`config.mk`:
```
export PLATFORM = asap7
export DESIGN_NAME = deal_sequencer_flat
export DESIGN_NICKNAME = d
export VERILOG_FILES = /design/src/rtl/deal_sequencer_pkg.sv /design/src/rtl/deal_sequencer_if.sv /design/src/rtl/deal_sequencer_interval_timer.sv /design/src/rtl/deal_sequencer.sv /design/src/flat_wrapper.sv
export SDC_FILE = /design/constraint.sdc
export NUM_CORES = 1
export LEC_CHECK = 0
export BUFFER_PORTS_ARGS = -buffer_cell BUFx2_ASAP7_75t_R
export CAP_MARGIN = 20
export CORE_MARGIN = 0.5
export CORE_UTILIZATION = 45
export CORNER = TC
export CTS_CLUSTER_SIZE = 24
export DETAILED_ROUTE_END_ITERATION = 10
export PLACE_DENSITY = 0.61
export SLEW_MARGIN = 20
export SYNTH_ARGS = -nofsm -noshare
export SYNTH_HDL_FRONTEND = slang
export SYNTH_SLANG_ARGS = --single-unit
```
`constraint.sdc`:
```
# times in ps, capacitances in fF
create_clock -name clk -period 970 [get_ports clk]
set_input_delay 145.5 -clock clk [delete_from_list [all_inputs] [get_ports clk]]
set_output_delay 145.5 -clock clk [all_outputs]
set_load 0.5 [all_outputs]
```
`src/rtl/deal_sequencer_pkg.sv`:
```
// Shared types and constants for the BlackJack round-start sequencer.
package bj_pkg;

  typedef enum logic [2:0] {
    IDLE,
    REQ,
    PAUSE,
    DONE,
    ERROR
  } seq_state_t;

  localparam logic TGT_PLAYER = 1'b0;
  localparam logic TGT_DEALER = 1'b1;

  localparam int RANK_W          = 4;
  localparam int RANK_MIN        = 1;
  localparam int RANK_MAX        = 13;
  localparam int DEALS_PER_ROUND = 4;

  function automatic logic rank_legal(input logic [RANK_W-1:0] rank);
    return (rank >= RANK_W'(RANK_MIN)) && (rank <= RANK_W'(RANK_MAX));
  endfunction

endpackage

```
`src/rtl/deal_sequencer_if.sv`:
```
// Card-source handshake and hand-logic deal strobe, bundled as one bus.
interface deal_sequencer_if;
  import bj_pkg::*;

  logic              card_req;
  logic              card_valid;
  logic [RANK_W-1:0] card_rank;
  logic              deal_valid;
  logic              deal_target;
  logic              deal_slot;
  logic [RANK_W-1:0] deal_rank;

  modport master (
    output card_req,
    input  card_valid,
    input  card_rank,
    output deal_valid,
    output deal_target,
    output deal_slot,
    output deal_rank
  );

  modport slave (
    input  card_req,
    output card_valid,
    output card_rank,
    input  deal_valid,
    input  deal_target,
    input  deal_slot,
    input  deal_rank
  );

endinterface

```
`src/rtl/deal_sequencer_interval_timer.sv`:
```
// Up-counter shared by the sequencer for both pause length and request timeout.
module interval_timer #(
  parameter int TIMER_W = 32
) (
  input  logic               clk,
  input  logic               reset,
  input  logic               clear,
  input  logic               enable,
  input  logic [TIMER_W-1:0] top,
  output logic               hit,
  output logic [TIMER_W-1:0] value
);

  assign hit = enable && (value == top - TIMER_W'(1));

  // Saturates on the last count rather than wrapping; the owner always clears on hit.
  always_ff @(posedge clk) begin
    if (reset || clear) begin
      value <= '0;
    end else if (enable && !hit) begin
      value <= value + TIMER_W'(1);
    end
  end

endmodule

```
`src/rtl/deal_sequencer.sv`:
```
// Round-start controller: requests four cards (P, D, P, D) with pause and timeout.
//   state | meaning
//   IDLE  | waiting for start
//   REQ   | card_req high, waiting for card_valid or timeout
//   PAUSE | gap between deals, first cycle carries deal_valid
//   DONE  | fourth card delivered, one cycle
//   ERROR | timeout or illegal rank, held until start or reset
module deal_sequencer
  import bj_pkg::*;
#(
  parameter int PAUSE_CYCLES   = 25_000_000,
  parameter int TIMEOUT_CYCLES = 1024,
  parameter int TIMER_W        = 32
) (
  input  logic                    clk,
  input  logic                    reset,
  input  logic                    start,
  input  logic                    abort,
  deal_sequencer_if.master        bus,
  output logic                    busy,
  output logic                    done,
  output logic                    error
);

  localparam logic [TIMER_W-1:0] PAUSE_TOP   = TIMER_W'(PAUSE_CYCLES);
  localparam logic [TIMER_W-1:0] TIMEOUT_TOP = TIMER_W'(TIMEOUT_CYCLES);
  localparam logic [1:0]         LAST_IDX    = 2'(DEALS_PER_ROUND - 1);

  seq_state_t         state;
  logic [1:0]         idx;
  logic               tmr_clear;
  logic               tmr_enable;
  logic               tmr_hit;
  logic [TIMER_W-1:0] tmr_top;
  logic [TIMER_W-1:0] unused_tmr_value;
  logic               accept;
  logic               rank_ok;

  assign accept     = (state == REQ) && bus.card_valid;
  assign rank_ok    = rank_legal(bus.card_rank);
  assign tmr_enable = (state == REQ) || (state == PAUSE);
  assign tmr_top    = (state == PAUSE) ? PAUSE_TOP : TIMEOUT_TOP;
  // Every exit from REQ/PAUSE coincides with one of these, so the next timed state starts at 0.
  assign tmr_clear  = !tmr_enable || tmr_hit || accept || abort;

  interval_timer #(.TIMER_W(TIMER_W)) u_timer (
    .clk    (clk),
    .reset  (reset),
    .clear  (tmr_clear),
    .enable (tmr_enable),
    .top    (tmr_top),
    .hit    (tmr_hit),
    .value  (unused_tmr_value)
  );

  always_ff @(posedge clk) begin
    if (reset) begin
      state           <= IDLE;
      idx             <= '0;
      bus.card_req    <= 1'b0;
      bus.deal_valid  <= 1'b0;
      bus.deal_target <= TGT_PLAYER;
      bus.deal_slot   <= 1'b0;
      bus.deal_rank   <= '0;
      busy            <= 1'b0;
      done            <= 1'b0;
      error           <= 1'b0;
    end else begin
      bus.deal_valid <= 1'b0;
      done           <= 1'b0;
      unique case (state)
        IDLE: begin
          if (start) begin
            state        <= REQ;
            idx          <= '0;
            bus.card_req <= 1'b1;
            busy         <= 1'b1;
          end
        end
        REQ: begin
          if (abort) begin
            state        <= IDLE;
            bus.card_req <= 1'b0;
            busy         <= 1'b0;
          end else if (bus.card_valid) begin
            bus.card_req <= 1'b0;
            if (rank_ok) begin
              bus.deal_valid  <= 1'b1;
              bus.deal_rank   <= bus.card_rank;
              bus.deal_target <= idx[0];
              bus.deal_slot   <= idx[1];
              if (idx == LAST_IDX) begin
                state <= DONE;
                done  <= 1'b1;
                busy  <= 1'b0;
              end else begin
                state <= PAUSE;
                idx   <= idx + 2'd1;
              end
            end else begin
              state <= ERROR;
              error <= 1'b1;
              busy  <= 1'b0;
            end
          end else if (tmr_hit) begin
            state        <= ERROR;
            error        <= 1'b1;
            busy         <= 1'b0;
            bus.card_req <= 1'b0;
          end
        end
        PAUSE: begin
          if (abort) begin
            state <= IDLE;
            busy  <= 1'b0;
          end else if (tmr_hit) begin
            state        <= REQ;
            bus.card_req <= 1'b1;
          end
        end
        DONE: begin
          if (!abort && start) begin
            state        <= REQ;
            idx          <= '0;
            bus.card_req <= 1'b1;
            busy         <= 1'b1;
          end else begin
            state <= IDLE;
          end
        end
        ERROR: begin
          if (start) begin
            state        <= REQ;
            idx          <= '0;
            bus.card_req <= 1'b1;
            busy         <= 1'b1;
            error        <= 1'b0;
          end
        end
        default: state <= IDLE;
      endcase
    end
  end

endmodule

```
`src/flat_wrapper.sv`:
```
// flat-port wrapper written by rule: the top's interface ports become plain ports
module deal_sequencer_flat import bj_pkg::*;
#(
  parameter int PAUSE_CYCLES   = 25_000_000,
  parameter int TIMEOUT_CYCLES = 1024,
  parameter int TIMER_W        = 32
)
  (clk, reset, start, abort, busy, done, error, bus_card_req, bus_card_valid, bus_card_rank, bus_deal_valid, bus_deal_target, bus_deal_slot, bus_deal_rank);
  deal_sequencer_if bus_i ();
  input  logic clk;
  input  logic reset;
  input  logic start;
  input  logic abort;
  output logic busy;
  output logic done;
  output logic error;
  output wire logic [$bits(bus_i.card_req)-1:0] bus_card_req;
  input wire logic [$bits(bus_i.card_valid)-1:0] bus_card_valid;
  input wire logic [$bits(bus_i.card_rank)-1:0] bus_card_rank;
  output wire logic [$bits(bus_i.deal_valid)-1:0] bus_deal_valid;
  output wire logic [$bits(bus_i.deal_target)-1:0] bus_deal_target;
  output wire logic [$bits(bus_i.deal_slot)-1:0] bus_deal_slot;
  output wire logic [$bits(bus_i.deal_rank)-1:0] bus_deal_rank;
  assign bus_card_req = bus_i.card_req;
  assign bus_i.card_valid = bus_card_valid;
  assign bus_i.card_rank = bus_card_rank;
  assign bus_deal_valid = bus_i.deal_valid;
  assign bus_deal_target = bus_i.deal_target;
  assign bus_deal_slot = bus_i.deal_slot;
  assign bus_deal_rank = bus_i.deal_rank;
  deal_sequencer #(.PAUSE_CYCLES(PAUSE_CYCLES), .TIMEOUT_CYCLES(TIMEOUT_CYCLES), .TIMER_W(TIMER_W)) u_core (.clk(clk), .reset(reset), .start(start), .abort(abort), .bus(bus_i), .busy(busy), .done(done), .error(error));
endmodule
```
==> flow_summary.toml <==
[run_status]
status = "finished, final reports clean"

[final_layout]
final_cell_area_sq_um = 42.3
n_antenna_cell = 0
areaGrowthSynthToFinish_pct = 6.58
nNetsFinal = 336
fin_util_pct = 49.3
drive_above_1_share_pct = 25.0
fillerInstances = 458

[clock_tree]
cts.repair.resized = 0
cts_buffers = 5
clock-root-buffer = "BUFx2"
max-clock-path-buffers = 2
hold_buffers = 0
htreeDepth = 2
clk-insertion-delay-late_ps = 57
cts_tree = "done"
clk_pin_slew_ps = 41
cts_sinks = 48
postCtsSetupRepairBufs = 0

[drt]
viasPerCell = 7.16
vias = 2835
drt_pass1_iterations = 3
wire_per_inst_um = 1.78
ant_nets = 0
drt_wl_total_um = 705
first_iter_violations = 73
drc = 0

[timing]
fmax_ghz = 2.20
finClkSkew_ps = 6.35
rsz0062_at_grt = "false"
drv_slew = 0
hold_viol = 0
min_period_over_period_pct = 46.9
setup_tns_ps = 0
slew_headroom_pct = 45.0
period_needed_ps = 455
setup_violations = 0
worst_pin_slew_ps = 176

[worst_setup_path]
cp_max_fo = 18
crit_path_end_kind = "flip-flop"
reg2reg_depth = 7
critPathKind = "flip-flop to flip-flop"
required_ps = 1025
r2r_end = "u_core.u_timer.value[4]$_SDFFE_PP0P_"
cp-startpoint = "u_core.u_timer.value[2]$_SDFFE_PP0P_"
reg2reg_slack_ps = 515
r2r_start = "u_core.u_timer.value[2]$_SDFFE_PP0P_"
arrival_ps = 510
worstSetupStartpointType = "flip-flop"

[pwr]
powerDensity_nw_per_um2 = 2370
leakagePower_nw = 37.4
ir_drop_uv = 627

[placed_design]
portBuffers = 19
gp_congestion = 0.553
post-dp-hpwl_um = 524
placed_area_sq_um = 41.7

[global_routing]
grt-ovfl-total = 0
grt_max_degree = 19
use_m2_pct = 20.9
grt_use_m4_pct = 1.98
grtUsagem3_pct = 15.3
grt_pass1_vias = 2513
grt_pass1_wl_um = 1170
grt.total_usage_pct = 8.24
top_usage_layer = "M2"

[flow_run]
maxCapViolCount = 0

[hold_path]
hp-class = "flip-flop to flip-flop"
hold_depth = 1
whs_endpoint = "u_core.error$_SDFFE_PP0P_"
worstHoldStart = "u_core.error$_SDFFE_PP0P_"

[yosys]
synth-seq-cells = 48
yosysSeqAreaShare_pct = 35.3
syn-cell-area_sq_um = 39.7
synth_nets = 328
synth_xor_area_share_pct = 2.43
yosysWarningCount = 1
synth_simple_gate_area_share_pct = 31.3
ys.flop_type = "DFFHQNx1"
yosys.cell_types.count = 32
async_flop_share_pct = 0
syn-instance-count = 319
synth_comb_area_leader = "simple AND/OR/NAND/NOR gates"
synth_compound_area_share_pct = 22.9
postSynthAreaPerCell_sq_um = 0.124
synthAdderAreaFrac_pct = 0

[die]
core_area_sq_um = 85.8
die_area_sq_um = 108
start_util_pct = 46.3
die_width_um = 10.4
io_pins = 20
die_y_um = 10.4
num_rows = 34
==> flip-flops by register name (all words and copies together), names as in the netlist <==
signal and cells:
u_core.error 1, u_core.done 1, u_core.u_timer.value 32, u_core.idx 2, u_core.bus.deal_rank 4, u_core.bus.deal_valid 1, u_core.busy 1, u_core.bus.deal_target 1
u_core.bus.deal_slot 1, u_core.bus.card_req 1, u_core.state 3
==> layout by cell type, fill, tap and decap left out, types with 2 or more instances in the layout <==
cell type,Yosys,layout
AND5x1,4,4
BUFx2,17,26
NOR2x1,9,9
OR5x1,6,6
OR4x2,2,2
DFFHQNx1,48,48
AO211x2,2,2
AND4x1,6,6
OAI21x1,16,16
OR4x1,16,16
OR3x1,14,14
OR2x2,10,10
AO21x1,21,21
AOI21x1,6,6
AND2x2,9,9
AOI211x1,4,4
NAND3x1,3,3
AND3x1,32,32
OA21x2,4,4
OA211x2,17,17
XNOR2x2,6,6
NAND2x1,18,18
INVx1,39,39
AO31x2,2,2
==> logic make-up (layout without fill, tap and decap cells) <==
family / Yosys count / after routing
buffers and inverters: 58 / 67
DFF: 48 / 48
xor gates and xnor gates: 6 / 6
and+or+nand+nor: 131 / 131
AOI/OAI and AO/OA: 76 / 76
==> metal layers <==
metal,vias to the layer above,wire length [um]
M4,16,50
M6,0,0
M7,-,0
M1,1150,-
M2,1534,303
M3,135,338
M5,0,13
==> cell usage after synthesis, types with 9 or more instances <==
cell      number  area, sq um
AND2x2         9        0.787
AND3x1        32         2.80
AO21x1        21         1.84
BUFx2         17         1.24
DFFHQNx1      48         14.0
INVx1         39         1.71
NAND2x1       18         1.57
NOR2x1         9        0.787
OA211x2       17         1.98
OAI21x1       16         1.87
OR2x2         10        0.875
OR3x1         14         1.22
OR4x1         16         1.63
==> through the flow <==
step	total power, mW	hold WS (ps)	setup WS (ps)	instances
5_1_grt	0.103	59.7	499	396
2_1_floorplan	0.0734	55.4	613	319
3_3_place_gp	0.0756	58.3	530	388
6_report	0.100	56.2	515	396
4_1_cts	0.101	57.3	519	396
3_5_place_dp	0.0756	58.4	524	388
==> final cells by class <==
| cell class | instances | area [sq um] | area share, % |
|---|---|---|---|
| clock buffers | 8 | 0.627 | 1.48 |
| multi-input cells | 213 | 22.5 | 53.2 |
| inverters | 39 | 1.71 | 4.03 |
| flip-flops and latches | 48 | 14.0 | 33.1 |
| repair buffers | 20 | 1.47 | 3.48 |
| well taps | 68 | 1.98 | 4.69 |
==> worst max-delay path, stage by stage, from the launching register on <==
cell	delay, ps
DFFHQNx1	74
OR4x1	58
NOR2x1	35
AND3x1	56
AO21x1	30
AOI211x1	86
BUFx3	62
OA211x2	46
==> worst max-delay path by stage <==
stage / end / slack (ps) / cells after the start
floorplan: u_core.u_timer.value[26]$_SDFFE_PP0P_ / 613 / 7
global placement: u_core.u_timer.value[7]$_SDFFE_PP0P_ / 530 / 7
detailed placement: u_core.u_timer.value[7]$_SDFFE_PP0P_ / 524 / 7
CTS: u_core.u_timer.value[4]$_SDFFE_PP0P_ / 519 / 7
global route: u_core.u_timer.value[4]$_SDFFE_PP0P_ / 499 / 7
finish: u_core.u_timer.value[4]$_SDFFE_PP0P_ / 515 / 7
==> power breakdown <==
group          leakage, nW  internal [mW]  switching (mW)  total, mW
clock                0.614        0.00914          0.0181     0.0272
combinational         26.2        0.00545         0.00665     0.0121
sequential            10.5         0.0597         0.00107     0.0608
No activity file was read; power rests on OpenSTA's default activity.
